## src/rtl/irq_pending_collector.sv

```systemverilog
// Interrupt pending collector: captures rising request edges into a pending
// register, presents unmasked pending bits to a downstream priority encoder,
// raises irq while armed, and enforces a holdoff window after each ack.
module irq_pending_collector #(
   parameter int unsigned HOLDOFF = 2
) (
   input  logic       clk,
   input  logic       areset_n,
   input  logic [7:0] req,
   input  logic [7:0] mask,
   input  logic       ack,
   input  logic [2:0] pos,
   input  logic       ovr_clr,
   output logic [7:0] pend,
   output logic       irq,
   output logic [7:0] overrun,
   output logic       ack_err
);

   localparam int unsigned N     = 8;
   localparam int unsigned CNT_W = 4;

   // First counter value on entering HOLD; unused when HOLDOFF is zero
   localparam logic [CNT_W-1:0] HOLD_INIT =
      (HOLDOFF == 0) ? '0 : CNT_W'(HOLDOFF - 1);

   typedef enum logic [1:0] {
      IDLE  = 2'd0,
      ARMED = 2'd1,
      HOLD  = 2'd2
   } state_t;

   state_t           state;
   logic [CNT_W-1:0] cnt;
   logic [N-1:0]     req_q;
   logic [N-1:0]     p_q;

   logic [N-1:0]     req_edge;
   logic [N-1:0]     clr;
   logic [N-1:0]     ovr_set;
   logic [N-1:0]     p_next;
   logic [N-1:0]     ovr_next;
   logic             accept;
   logic             pos_hit;

   // Masked view of the pending set for the downstream encoder
   assign pend = p_q & ~mask;

   // Edge detect, ack clear, and overrun detection for the next cycle
   always_comb begin
      req_edge = req & ~req_q;
      accept   = (state == ARMED) && ack;
      pos_hit  = pend[pos];
      clr      = '0;
      if (accept && pos_hit) begin
         clr = N'(1) << pos;
      end
      // A new edge on a bit being cleared re-sets it and is not an overrun
      p_next   = (p_q & ~clr) | req_edge;
      ovr_set  = req_edge & p_q & ~clr;
      ovr_next = (ovr_clr ? '0 : overrun) | ovr_set;
   end

   // Request history, pending set and sticky overrun flags
   always_ff @(posedge clk or negedge areset_n) begin
      if (!areset_n) begin
         req_q   <= '0;
         p_q     <= '0;
         overrun <= '0;
      end else begin
         req_q   <= req;
         p_q     <= p_next;
         overrun <= ovr_next;
      end
   end

   // Arm/holdoff sequencer with registered irq and ack_err
   always_ff @(posedge clk or negedge areset_n) begin
      if (!areset_n) begin
         state   <= IDLE;
         cnt     <= '0;
         irq     <= 1'b0;
         ack_err <= 1'b0;
      end else begin
         ack_err <= 1'b0;
         case (state)
            IDLE: begin
               if (pend != '0) begin
                  state <= ARMED;
                  irq   <= 1'b1;
               end
            end
            ARMED: begin
               if (ack) begin
                  ack_err <= !pos_hit;
                  irq     <= 1'b0;
                  if (HOLDOFF == 0) begin
                     state <= IDLE;
                  end else begin
                     state <= HOLD;
                     cnt   <= HOLD_INIT;
                  end
               end else if (pend == '0) begin
                  state <= IDLE;
                  irq   <= 1'b0;
               end
            end
            HOLD: begin
               if (cnt == '0) begin
                  state <= IDLE;
               end else begin
                  cnt <= cnt - CNT_W'(1);
               end
            end
            default: begin
               state <= IDLE;
               irq   <= 1'b0;
            end
         endcase
      end
   end

endmodule

```

## config.mk

```make
export PLATFORM = asap7
export DESIGN_NAME = irq_pending_collector
export DESIGN_NICKNAME = d
export VERILOG_FILES = /design/src/rtl/irq_pending_collector.sv
export SDC_FILE = /design/constraint.sdc
export NUM_CORES = 1
export LEC_CHECK = 0
export ABC_AREA = 1
export BUFFER_PORTS_ARGS = -buffer_cell BUFx2_ASAP7_75t_R
export CAP_MARGIN = 10
export CORE_MARGIN = 1
export CORE_UTILIZATION = 50
export CORNER = BC
export CTS_CLUSTER_SIZE = 12
export DETAILED_ROUTE_END_ITERATION = 10
export HOLD_SLACK_MARGIN = 8.0
export PLACE_DENSITY = 0.75
export RECOVER_POWER = 50
export SYNTH_ARGS = -nofsm -noshare
export SYNTH_HDL_FRONTEND = slang
export SYNTH_SLANG_ARGS = --single-unit
export TNS_END_PERCENT = 10
```

## constraint.sdc

```tcl
# times in ps, capacitances in fF
create_clock -name clk -period 415 [get_ports clk]
set_input_delay 41.5 -clock clk [delete_from_list [all_inputs] [get_ports clk]]
set_output_delay 41.5 -clock clk [all_outputs]
set_load 2 [all_outputs]
```

Word-level counts from Yosys, hierarchy flattened
Cells that the tools add are included.
{"block": "op_classes", "n_reduce_logical": 11, "mux": 18, "add_sub_neg": 1, "n_lt_le_gt_ge": 1, "n_bitwise": 11, "shift": 1, "n_eq_ne": 7}
{"cell": "bitwise AND 8 bit", "n": 5}
{"cell": "NOT 8 bit", "n": 3}
{"cell": "2-to-1 mux 8 bit", "n": 2}
{"cell": "bitwise OR 8 bit", "n": 2}
{"cell": "AND reduction 3 bit", "n": 3}
{"cell": "zero test 8 bit", "n": 1}
{"cell": "2-to-1 mux 2 bit", "n": 4}
{"cell": "2-to-1 mux 4 bit", "n": 2}
{"cell": "!= test 2 bit (second input constant)", "n": 4}
{"cell": "one-hot mux 4 bit (2 select lines)", "n": 1}
{"cell": "nonzero test 8 bit", "n": 1}
{"cell": "<< shifter 1 x 3 -> 8 bit (first input constant)", "n": 1}
{"cell": "2-to-1 mux 1 bit", "n": 6}
{"cell": "one-hot mux 2 bit (3 select lines)", "n": 1}
{"cell": "zero test 4 bit", "n": 1}
{"cell": "< comparator 3 x 4 -> 1 bit (second input constant)", "n": 1}
{"cell": "subtractor 4 x 1 -> 4 bit (second input constant)", "n": 1}
{"cell": "binary-select mux 1 bit (select 3 bit)", "n": 1}
{"cell": "!= test 3 x 2 -> 1 bit (second input constant)", "n": 1}
{"cell": "one-hot mux 1 bit (3 select lines)", "n": 1}
{"cell": "equality test 2 x 1 -> 1 bit (second input constant)", "n": 1}
{"cell": "equality test 2 bit (second input constant)", "n": 1}
{"cell": "logical AND 1 bit", "n": 2}
{"cell": "zero test 2 bit", "n": 1}
{"cell": "other kinds (3)", "n": 3}
{"block": "totals", "out_inout_bits": 18, "input_bits": 23, "wordCells": 57, "register_bits": 32}

Longest topological paths before layout
Gate-level depths: netlist (run 1).
{"block": "depth", "depth_word": 9, "ltp_mapped": 8, "depth_no_buf": 8}

Worst setup path after synthesis (run 1)
Ideal clock, no wire load.
{"block": "synth_path", "kind": "flip-flop to flip-flop", "startpoint": "reg p_q[2]", "endpoint": "reg p_q[4]", "slack_ps": 240.4, "setup_ps": 15.0, "n_path_buf": 0, "required_time_ps": 400.0, "path_stages_with_launch": 9, "arrival_ps": 159.5, "period_less_slack_ps": 174.6, "cell_sequence": "DFFASRHQNx1 > NOR2x2 > INVx2 > NOR2x2 > NOR2x2 > AOI21x1 > OAI21x1 > OAI21x1 > NAND2x1"}
{"block": "synth_via", "elab_chain_len": 8}
{"item": "start, declared", "line_no": "36", "text": "logic [N-1:0] p_q;"}
{"item": "start signal, assigned", "line_no": "72", "text": "p_q <= p_next;"}
{"item": "bitwise AND 8 bit", "line_no": "47", "text": "assign pend = p_q & ~mask;"}
{"item": "named net pend[2]", "line_no": "14", "text": "output logic [7:0] pend,"}
{"item": "binary-select mux 1 bit (select 3 bit)", "line_no": "53", "text": "pos_hit = pend[pos];"}
{"item": "2-to-1 mux 1 bit (implied by the code)", "line_no": "53"}
{"item": "logical AND 1 bit", "line_no": "55", "text": "if (accept && pos_hit) begin"}
{"item": "2-to-1 mux 8 bit", "line_no": "55"}
{"item": "NOT 8 bit", "line_no": "59", "text": "p_next = (p_q & ~clr) | req_edge;"}
{"item": "bitwise AND 8 bit", "line_no": "59"}
{"item": "bitwise OR 8 bit", "line_no": "59"}
{"item": "named net p_next[4]", "line_no": "41", "text": "logic [N-1:0] p_next;"}
The timed path passes the listed nets, and every way through them passes these cells. The select of a mux whose other input is x is not followed.
A chain may end at the register's enable or synchronous reset.

Worst setup path after layout (run 1)
{"block": "layout_path", "startpoint": "reg p_q[2]", "endpoint": "reg overrun[5]"}
{"block": "layout_via", "elab_chain_len": 8}
{"item": "bitwise AND 8 bit", "line_no": "47"}
{"item": "binary-select mux 1 bit (select 3 bit)", "line_no": "53"}
{"item": "2-to-1 mux 1 bit (implied by the code)", "line_no": "53"}
{"item": "logical AND 1 bit", "line_no": "55"}
{"item": "2-to-1 mux 8 bit", "line_no": "55"}
{"item": "NOT 8 bit", "line_no": "60", "text": "ovr_set = req_edge & p_q & ~clr;"}
{"item": "bitwise AND 8 bit", "line_no": "60"}
{"item": "bitwise OR 8 bit", "line_no": "61", "text": "ovr_next = (ovr_clr ? '0 : overrun) | ovr_set;"}
{"item": "named net ovr_next[5]", "line_no": "42", "text": "logic [N-1:0] ovr_next;"}
{"item": "end signal, assigned", "line_no": "73", "text": "overrun <= ovr_next;"}
{"item": "end, declared", "line_no": "16", "text": "output logic [7:0] overrun,"}
The timed path passes the listed nets, and every way through them passes these cells. The select of a mux whose other input is x is not followed.

==> flow_summary.toml, run 1 <==
[outcome]
status = "finished clean"

[synth]
synthesis.area_per_instance_um2 = 0.134
post-synth-top-area-fraction_pct = 47.4
ys.warnings.count = 1
share_of_flip_flops_with_an_asynchronous_set_or_reset_after_synthesis_pct = 100
ys_seq_area_share_pct = 47.4
post_synthesis_cells = 191
synth_top_area_cells = "DFFASRHQNx1_ASAP7_75t_R, NAND2x1_ASAP7_75t_R, OAI21x1_ASAP7_75t_R, INVx1_ASAP7_75t_R, NOR2x1_ASAP7_75t_R"
synth_area_leader_cell = "DFFASRHQNx1_ASAP7_75t_R"
dominantRegCellSynth = "DFFASRHQNx1_ASAP7_75t_R"
flip_flop_and_latch_count_after_synthesis = 32
syn_area_um2 = 25.6
synthDistinctLibCells = 23

[clock_network]
cts.clk_slew.worst_paths_ps = 24
ctsRootBufferMaster = "BUFx2_ASAP7_75t_R"
cts_tree = "built"
tritoncts.num_buffers = 5
cts_num_sinks = 32
cts_max_path_buffers = 2
clock_insertion_delay_at_the_later_pin_of_the_skew_report_ps = 38
cts_post_setup_buffers_inserted = 0
clock_tree.htree_level_count = 2
postCtsResizedCells = 0

[detailed_routing]
residual_drc = 0
detail_route.wirelength_um = 436
dr.pass1.iters = 2
via_count = 1763
dr.first_iter.drc_count = 18
vias_per_cell = 5.38
antenna_left = 0
routed_wire_length_per_instance_um = 1.33

[placement]
postPlaceCellArea_um2 = 31.2
globalplace.congestion = 0.536
placed_cells = 312
hpwlAfterDp_um = 348
place_ws_ps = 222
port_buffers = 40

[power_and_ir_drop]
pwr-share-clk_pct = 29.1
power.total_w = 0.000343
p_comb_share_pct = 32.6
irDropWorstVdd_mv = 1.78
design_internal_power_w = 0.000223
seqPwrFrac_pct = 38.3
power_density_nw_per_um2 = 10400
p_sw_w = 0.000120
switching_share_pct = 35.0
leakagePower_nw = 16.0

[setup_path]
cp_data_required_time_ps = 439
crit_chain = "NOR2x2, INVx2, NOR2x2, NOR2x2, AOI21x1, OAI21x1, OAI21x1, NAND2x1"
critPathTopFamily = "compound AO/OA/AOI/OAI gates"
crit_path_largest_cell_delay_ps = 55
timing.critical_path.buf_inv = 1
worst-setup-path-type = "reg -> reg"
worst-r2r-setup-slack_ps = 227
crit_path_frequent_cell = "NOR2x2_ASAP7_75t_R"
crit_fanout = 8
startpoint_type = "flip-flop"
cp-end-kind = "flip-flop"
critical_path.slowest_cell = "DFFASRHQNx1_ASAP7_75t_R"
arrival_ps = 213

[die]
placement_rows = 26
floorplan.core_area_um2 = 50.0
fp.dieArea_um2 = 83.9
num_io_pins = 41
die-width_um = 9.16
starting_density_of_the_core_pct = 51.2
fp.dieH_um = 9.16

[sta]
min_period_over_period_pct = 45.3
min_period_ps = 188
fmaxAchievable_ghz = 5.31
finalMaxSlewViolations = 0
tns_ps = 0
slew_headroom_pct = 68.1
setup_slack_ps = 227
hold_violations = 0
final-setup-viol-count = 0
measured_slew_at_the_worst_slew_check_pin_ps = 102
final.setup_skew_ps = 3.40
grt_setup_unrepaired = "no"

[global_routing]
first_global_vias = 1738
grt_util_m3_pct = 13.8
grtUsageTotal_pct = 6.83
most_congested_layer_reported_by_global_routing = "M3"
grt_use_m4_pct = 2.44
grt_start_max_net_pins = 33
global_route_m2_utilization_pct = 13.6
grt_remaining_overflow = 0
grt_first_pass_wirelength_um = 735

[final_layout]
antenna_cells_inserted = 0
layout_nets = 298
final_design_area_no_fill_um2 = 32.8
stdcell_count = 328
layout-area-overhead-vs-synth_pct = 28.1
drive_gt1_share_pct = 29.0

[worst_hold_path]
hold_path_class = "in -> reg"

[flow_run]
maxCapViolations = 0
==> layer usage <==
| metal | up-vias | wire length [um] |
|---|---|---|
| M7 | - | 0 |
| M6 | 0 | 0 |
| M5 | 0 | 28 |
| M4 | 32 | 29 |
| M3 | 90 | 212 |
| M2 | 933 | 166 |
| M1 | 708 | - |
==> power by group through the flow <==
| stage | sequential (W) | combinational (W) | clock, W |
|---|---|---|---|
| final | 0.000131 | 0.000112 | 0.0000997 |
| after floorplan | 0.000131 | 0.0000917 | 0 |
| after CTS | 0.000132 | 0.000112 | 0.000101 |
| after detailed placement | 0.000135 | 0.000111 | 0 |
| after global placement | 0.000134 | 0.000110 | 0 |
| after global routing | 0.000132 | 0.000117 | 0.000104 |
==> cells by family (layout without fill, tap and decap cells) <==
family                 count (synthesis)  count (layout)  share of synthesized area [%]
AO/OA/AOI/OAI                         32              32                           14.1
flip-flops                            32              32                           47.4
other                                  1              32                          0.171
AND/OR/NAND/NOR                       80              80                           29.9
buffers and inverters                 46             100                           8.48
==> path summary, 6_finish.rpt <==
| check | startpoint | cells after the start | to |
|---|---|---|---|
| max in group asynchronous | areset_n | 1 | overrun[4]$_DFF_PN0_ |
| worst min register to register | p_q[1]$_DFF_PN0_ | 1 | p_q[1]$_DFF_PN0_ |
| worst min-delay path | req[7] | 2 | req_q[7]$_DFF_PN0_ |
| min in group asynchronous | areset_n | 1 | req_q[3]$_DFF_PN0_ |
| worst max-delay path | p_q[2]$_DFF_PN0_ | 8 | overrun[5]$_DFF_PN0_ |
| worst max register to register | p_q[2]$_DFF_PN0_ | 8 | overrun[5]$_DFF_PN0_ |
==> repair_timing <==
item | CTS | global route
hold buffers | 8 | 0
endpoints found under the setup margin | 0 | 0
hold endpoints to repair | 8 | 0
==> through the flow <==
| step | hold slack, ps | util [%] |
|---|---|---|
| final | 12.8 | 65.6 |
| after CTS | 11.9 | 65.6 |
| after global routing | 11.0 | 65.6 |
| after floorplan | 24.6 | - |
| after detailed placement | 37.9 | 62.4 |
| after global placement | 37.7 | 62.4 |
==> cells in the final DEF (no fill, tap or decap), types with 2 or more instances in the layout <==
cell / netlist / final
BUFx2_ASAP7_75t_R: 1 / 53
INVx1_ASAP7_75t_R: 38 / 39
NAND2x1_ASAP7_75t_R: 39 / 39
DFFASRHQNx1_ASAP7_75t_R: 32 / 32
TIEHIx1_ASAP7_75t_R: 1 / 32
OAI21x1_ASAP7_75t_R: 20 / 20
NOR2x1_ASAP7_75t_R: 16 / 16
AND2x2_ASAP7_75t_R: 8 / 8
NOR2x2_ASAP7_75t_R: 5 / 5
INVx2_ASAP7_75t_R: 6 / 5
AO21x1_ASAP7_75t_R: 5 / 5
AOI21x1_ASAP7_75t_R: 4 / 4
AND4x1_ASAP7_75t_R: 4 / 4
OR2x2_ASAP7_75t_R: 2 / 2
AND3x1_ASAP7_75t_R: 2 / 2
BUFx12_ASAP7_75t_R: 0 / 2
==> cells in the mapped netlist, types with 4 or more instances <==
master / count
AND2x2_ASAP7_75t_R: 8
NAND2x1_ASAP7_75t_R: 39
AOI21x1_ASAP7_75t_R: 4
NOR2x2_ASAP7_75t_R: 5
AO21x1_ASAP7_75t_R: 5
OAI21x1_ASAP7_75t_R: 20
DFFASRHQNx1_ASAP7_75t_R: 32
INVx2_ASAP7_75t_R: 6
AND4x1_ASAP7_75t_R: 4
NOR2x1_ASAP7_75t_R: 16
INVx1_ASAP7_75t_R: 38
==> final cells by class <==
cell class	count	area (um2)
clock buffer	8	1.01
tap	52	1.52
sequential	32	12.1
inverter	44	2.00
tie	32	1.40
timing repair buffer	48	3.50
multi-input combinational	112	11.3
fill	281	17.2
==> worst register-to-register path, stage by stage, from the launching register on <==
cell	delay, ps
DFFASRHQNx1_ASAP7_75t_R	55
NOR2x2_ASAP7_75t_R	15
INVx2_ASAP7_75t_R	12
NOR2x2_ASAP7_75t_R	11
NOR2x2_ASAP7_75t_R	10
AOI21x1_ASAP7_75t_R	13
OAI21x1_ASAP7_75t_R	34
OAI21x1_ASAP7_75t_R	14
NAND2x1_ASAP7_75t_R	10
==> flip-flops by register name, indices dropped and copies added, names as in the netlist <==
register / count
overrun: 8
p_q: 8
req_q: 8
cnt: 4
state: 2
ack_err: 1
irq: 1
(Power assumes the default switching activity.)
==> run 2: changes to the inputs <==
- PLACE_DENSITY: 0.75 -> 0.78
- clock period: 415 -> 160 ps (I/O delays scaled with it)
==> run 2 against run 1 <==
Effect of this change: the run now ends with negative setup slack unresolved; sequential power grew to 2.5 times the previous value; setup slack worse by 230 ps; fmax is 13% higher; register-to-register slack worse by 230 ps; critical path depth is 1 higher; via count is 12% higher; global-route usage is 0.62 points higher; flip-flop and latch count stayed put; design area is 12% higher; core utilization is 7.5 points higher; non-clock buffer count is 47 higher; critical endpoint unchanged; largest cell class unchanged; largest power group is now combinational logic.
==> flow_summary.toml, run 2 (synthesized netlist as in run 1, its figures left out) <==
[final_layout]
filler_cell_count = 268
top_flop_regs = "overrun: 8 flops, p_q: 8 flops, req_q: 8 flops"
layout_nets = 345
area_used_by_multi_input_combinational_logic_um2 = 11.4
regArea_um2 = 12.1
layout.cells.most_common = "BUFx2_ASAP7_75t_R"
most-common-layout-cells = "BUFx2_ASAP7_75t_R, INVx1_ASAP7_75t_R, NAND2x1_ASAP7_75t_R"
final_core_util_pct = 73.1
drive_gt1_share_pct = 41.2
antenna_cells_inserted = 0
layout-area-overhead-vs-synth_pct = 42.9

[power_and_ir_drop]
power_density_nw_per_um2 = 23900
power.total_w = 0.000875
irDropWorstVdd_mv = 4.39
leakagePower_nw = 19.6

[clock_network]
ctsRootBufferMaster = "BUFx2_ASAP7_75t_R"
clock_tree.htree_level_count = 2
cts.clk_slew.worst_paths_ps = 22
tritoncts.num_buffers = 5
cts_num_sinks = 32
cts_max_path_buffers = 2
cts_tree = "built"
clock_insertion_delay_at_the_later_pin_of_the_skew_report_ps = 37

[detailed_routing]
dr.first_iter.drc_count = 19
antenna_left = 0
detail_route.wirelength_um = 475
residual_drc = 0
via_count = 1981
vias_per_cell = 5.28
dr.pass1.iters = 2
routed_wire_length_per_instance_um = 1.27

[setup_path]
worst-r2r-setup-slack_ps = -6
worst-setup-path-type = "reg -> reg"
crit_path_frequent_cell = "OAI21x1_ASAP7_75t_R"
r2r-start = "p_q[3]$_DFF_PN0_"
cp-endpoint = "overrun[5]$_DFF_PN0_"
critical_path.reg2reg.endpoint = "overrun[5]$_DFF_PN0_"
crit_path_largest_cell_delay_ps = 49
arrival_ps = 190
worst-path-stages = 9
reg2reg_depth = 9
timing.critical_path.buf_inv = 2
startpoint_type = "flip-flop"
crit_chain = "INVx2, NAND2x2, NOR2x1, NOR2x2, AOI21x1, OAI21x1, BUFx6f, OAI21x1, NAND2x1"
crit_fanout = 8
cp-startpoint = "p_q[3]$_DFF_PN0_"
critPathTopFamily = "flip-flops"
critical_path.slowest_cell = "DFFASRHQNx1_ASAP7_75t_R"
cp_data_required_time_ps = 184
cp-end-kind = "flip-flop"

[sta]
measured_slew_at_the_worst_slew_check_pin_ps = 70.9
hold_violations = 0
slew_headroom_pct = 77.9
min_period_over_period_pct = 104
grt_setup_unrepaired = "yes"
fmaxAchievable_ghz = 6.02
setup_slack_ps = -6.22
tns_ps = -44.6
final-setup-viol-count = 9
finalMaxSlewViolations = 0
min_period_ps = 166
final.setup_skew_ps = 3.02

[die]
num_io_pins = 41
die-width_um = 9.16
starting_density_of_the_core_pct = 51.2
fp.dieArea_um2 = 83.9
placement_rows = 26
fp.dieH_um = 9.16
floorplan.core_area_um2 = 50.0

[global_routing]
grtUsageTotal_pct = 7.45
grt_start_max_net_pins = 20
first_global_vias = 1940
grt_remaining_overflow = 0
grt_first_pass_wirelength_um = 808

[outcome]
violations = "negative setup slack"
status = "finished with violations"

[worst_hold_path]
hold_path_class = "in -> reg"
min_delay_path_depth = 4

[placement]
globalplace.congestion = 0.519
place_ws_ps = -6.97
hpwlAfterDp_um = 361
port_buffers = 40

[flow_run]
maxCapViolations = 0
[run 2: through the flow]
stage,hold WS (ps),instances,area (um2)
2_1_floorplan,-0.903,222,27.0
4_1_cts,11.2,374,36.4
6_report,12.4,375,36.6
3_3_place_gp,17.9,333,33.2
3_5_place_dp,18.0,333,33.2
5_1_grt,10.8,375,36.6
[run 2: repair_timing]
item	CTS	global route
setup buffers	3	1
hold buffers	30	0
endpoints found under the hold margin	55	0
gates resized for setup	2	4
pin swaps	4	1
endpoints found under the setup margin	10	14
[run 2: final cells by class]
cell class,count,area share (%)
sequential,32,33.1
multi-input combinational,112,31.3
tie,32,3.82
timing repair buffer,95,20.2
clock buffer,8,1.87
inverter,44,5.58
tap,52,4.14
[run 2: routing by layer]
| layer | up-vias | wire, um | track usage, % |
|---|---|---|---|
| M7 | - | 0 | 0 |
| M1 | 802 | - | - |
| M6 | 0 | 0 | 0 |
| M5 | 2 | 24 | 3.10 |
| M2 | 1044 | 166 | 14.9 |
| M4 | 31 | 39 | 2.83 |
| M3 | 102 | 245 | 15.5 |
[run 2: where the power goes]
group	internal (W)	switching (W)	total [W]
clock	0.0000857	0.0000971	0.000183
sequential	0.000307	0.0000262	0.000333
combinational	0.000164	0.000195	0.000359
total	0.000557	0.000318	0.000875
[run 2: tightest hold or removal path, cell delays in order]
cell               delay [ps]
BUFx2_ASAP7_75t_R          10
BUFx2_ASAP7_75t_R          12
BUFx2_ASAP7_75t_R          13
BUFx2_ASAP7_75t_R          13
[run 2: how the worst min path moves through the flow]
stage | slack (ps) | to | start
CTS | 11 | req_q[0]$_DFF_PN0_ | req[0]
global route | 11 | req_q[2]$_DFF_PN0_ | req[2]
floorplan | -0.9 | ack_err$_DFF_PN0_ | areset_n
detailed placement | 18 | req_q[0]$_DFF_PN0_ | req[0]
finish | 12 | req_q[3]$_DFF_PN0_ | req[3]
global placement | 18 | req_q[0]$_DFF_PN0_ | req[0]
==> run 3: changes to the inputs <==
- ABC_AREA: 1 -> default
- CORE_UTILIZATION: 50 -> 48
- PLACE_DENSITY: 0.78 -> 0.77
==> run 3 against run 2 <==
Effect of this change: the run still ends with negative setup slack unresolved; global-route usage increased by 0.63 points; power decreased by 8.1%; synthesized cell count decreased by 27%; sequential power about the same; critical path depth decreased by 5; clock power about the same; critical endpoint is now overrun[0]$_DFF_PN0_; largest cell class unchanged; largest power group is now sequential cells.
==> flow_summary.toml, run 3 <==
[final_layout]
filler_cell_count = 230
top_flop_regs = "overrun: 8 flops, p_q: 8 flops, req_q: 8 flops"
stdcell_count = 305
antenna_cells_inserted = 0
final_core_util_pct = 71.6
most-common-layout-cells = "BUFx2_ASAP7_75t_R, DFFASRHQNx1_ASAP7_75t_R, TIEHIx1_ASAP7_75t_R"
layout-area-overhead-vs-synth_pct = 43.9
layout_nets = 279
drive_gt1_share_pct = 41.6
layout.cells.most_common = "BUFx2_ASAP7_75t_R"

[detailed_routing]
detail_route.wirelength_um = 456
vias_per_cell = 5.68
wirelength_m2_um = 154
dr.pass1.iters = 3
via_count = 1733
dr.first_iter.drc_count = 38
routed_wire_length_per_instance_um = 1.50
antenna_left = 0
detailroute.wirelength.m4_um = 49
residual_drc = 0
detailed_routed_wire_length_on_m3_um = 231

[clock_network]
cts.clk_slew.worst_paths_ps = 22
cts_tree = "built"
cts_num_sinks = 32
clock_tree.htree_level_count = 2
tritoncts.num_buffers = 5
ctsRootBufferMaster = "BUFx2_ASAP7_75t_R"
clock_insertion_delay_at_the_later_pin_of_the_skew_report_ps = 37
cts_max_path_buffers = 2

[die]
num_io_pins = 41
floorplan.core_area_um2 = 43.0
fp.dieH_um = 8.68
placement_rows = 24
fp.dieArea_um2 = 75.4
die-width_um = 8.68
starting_density_of_the_core_pct = 49.8

[synth]
ys_seq_area_share_pct = 56.6
synth_common_cells = "DFFASRHQNx1_ASAP7_75t_R, INVx1_ASAP7_75t_R, AO21x1_ASAP7_75t_R"
post-synth-top-area-fraction_pct = 56.6
synthDistinctLibCells = 25
dominantRegCellSynth = "DFFASRHQNx1_ASAP7_75t_R"
most_frequent_cell_after_synthesis = "DFFASRHQNx1_ASAP7_75t_R"
ys.warnings.count = 1
synth_top_area_cells = "DFFASRHQNx1_ASAP7_75t_R, INVx1_ASAP7_75t_R, AO32x1_ASAP7_75t_R, AO21x1_ASAP7_75t_R, OR4x1_ASAP7_75t_R"
syn_area_um2 = 21.4
flip_flop_and_latch_count_after_synthesis = 32
synth_area_leader_cell = "DFFASRHQNx1_ASAP7_75t_R"
post_synthesis_cells = 139
synthesis.area_per_instance_um2 = 0.154
share_of_flip_flops_with_an_asynchronous_set_or_reset_after_synthesis_pct = 100

[power_and_ir_drop]
power_density_nw_per_um2 = 26100
power.total_w = 0.000805
leakagePower_nw = 14.1
irDropWorstVdd_mv = 5.11

[placement]
hpwlAfterDp_um = 351
port_buffers = 40
globalplace.congestion = 0.528
placed_cells = 267

[sta]
grt_setup_unrepaired = "yes"
min_period_ps = 162
slew_headroom_pct = 81.5
hold_violations = 0
min_period_over_period_pct = 101
fmaxAchievable_ghz = 6.19
final.setup_skew_ps = 3.25
measured_slew_at_the_worst_slew_check_pin_ps = 59.3
final-setup-viol-count = 1
setup_slack_ps = -1.67
finalMaxSlewViolations = 0

[outcome]
status = "finished with violations"
violations = "negative setup slack"

[setup_path]
cp_data_required_time_ps = 193
arrival_ps = 195
reg2reg_depth = 4
crit_chain = "OR3x1, OR2x2, OR4x1, AO32x1"
crit_fanout = 5
critical_path.slowest_cell = "DFFASRHQNx1_ASAP7_75t_R"
worst-setup-path-type = "reg -> reg"
cp-end-kind = "flip-flop"
startpoint_type = "flip-flop"
crit_path_largest_cell_delay_ps = 53

[global_routing]
grt_start_max_net_pins = 20
first_global_vias = 1773
grtUsageTotal_pct = 8.08
grt_first_pass_wirelength_um = 779
grt_remaining_overflow = 0

[worst_hold_path]
hold_path_class = "in -> reg"
min_delay_path_depth = 4

[flow_run]
maxCapViolations = 0
## run 3: cell count changes in the layout (fill, tap and decap cells not counted), moves of 4 or more
cell	previous run	this run
AND4x1_ASAP7_75t_R	4	0
AO21x1_ASAP7_75t_R	5	11
AO32x1_ASAP7_75t_R	0	9
BUFx3_ASAP7_75t_R	26	12
INVx1_ASAP7_75t_R	36	26
INVx2_ASAP7_75t_R	8	1
NAND2x1_ASAP7_75t_R	36	8
NOR2x1_ASAP7_75t_R	16	9
NOR2x2_ASAP7_75t_R	5	0
OAI21x1_ASAP7_75t_R	20	0
OR3x1_ASAP7_75t_R	0	4
OR4x1_ASAP7_75t_R	0	9
## run 3: cell type report
type,count,area [um2],share of cell area [%]
clock buffers,8,0.685,2.22
inverters,27,1.20,3.88
tie cells,32,1.40,4.54
multi-input cells,76,7.87,25.5
well taps,48,1.40,4.54
flip-flops and latches,32,12.1,39.3
repair buffers,82,6.15,20.0
## run 3: logic make-up (layout without fill, tap and decap cells)
group | after synthesis | after routing | share of synthesized area [%]
AOI/OAI and AO/OA | 29 | 29 | 15.5
buffers and inverters | 30 | 117 | 7.28
DFF | 32 | 32 | 56.6
other | 1 | 32 | 0.204
and+or+nand+nor | 47 | 47 | 20.4
## run 3: path summary, 6_finish.rpt
check	slack (ps)	end	start
worst min register to register	46	cnt[1]$_DFFE_PN0P_	cnt[1]$_DFFE_PN0P_
worst max-delay path	-2	overrun[0]$_DFF_PN0_	state[0]$_DFFE_PN0P_
max in group asynchronous	89	overrun[1]$_DFF_PN0_	areset_n
worst max register to register	-2	overrun[0]$_DFF_PN0_	state[0]$_DFFE_PN0P_
worst min-delay path	10	state[0]$_DFFE_PN0P_	ack
min in group asynchronous	17	cnt[3]$_DFFE_PN0P_	areset_n
## run 3: critical path: cells and delay by family (launching register included)
kind / cells / cell delay [ps]
DFF: 1 / 53
AOI/OAI and AO/OA: 1 / 22
and+or+nand+nor: 3 / 81
## run 3: what timing repair did
item / in CTS / in global routing
resized for setup: 1 / 0
pin swaps: 4 / 6
setup buffers: 0 / 0
endpoints found under the setup margin: 7 / 9
hold endpoints to repair: 50 / 0
hold buffers: 30 / 0
## run 3: report_power, final
part	switching (W)	internal, W	leakage, nW	total (W)
Combinational	0.000149	0.000137	9.88	0.000286
Clock	0.0000970	0.0000858	0.457	0.000183
Sequential	0.0000266	0.000309	3.80	0.000336
Total	0.000272	0.000532	14.1	0.000805
## run 3: through the flow
stage	setup TNS [ps]	cell area (um2)	setup WS [ps]	hold slack [ps]
after floorplan	-0.0760	22.8	-0.0760	-0.903
after global placement	0	27.8	0.465	17.8
after detailed placement	-2.78	27.8	-2.78	18.0
after CTS	-1.34	30.8	-1.34	9.84
after global routing	-20.1	30.8	-5.11	9.07
final	-1.67	30.8	-1.67	9.71
## run 3: routing by layer
metal,track usage (%),part of all wire (%),vias to the layer above
M7,0,0,-
M5,3.00,4.6,0
M2,16.4,34,920
M3,16.5,51,115
M1,-,-,672
M6,0,0,0
M4,3.67,11,26
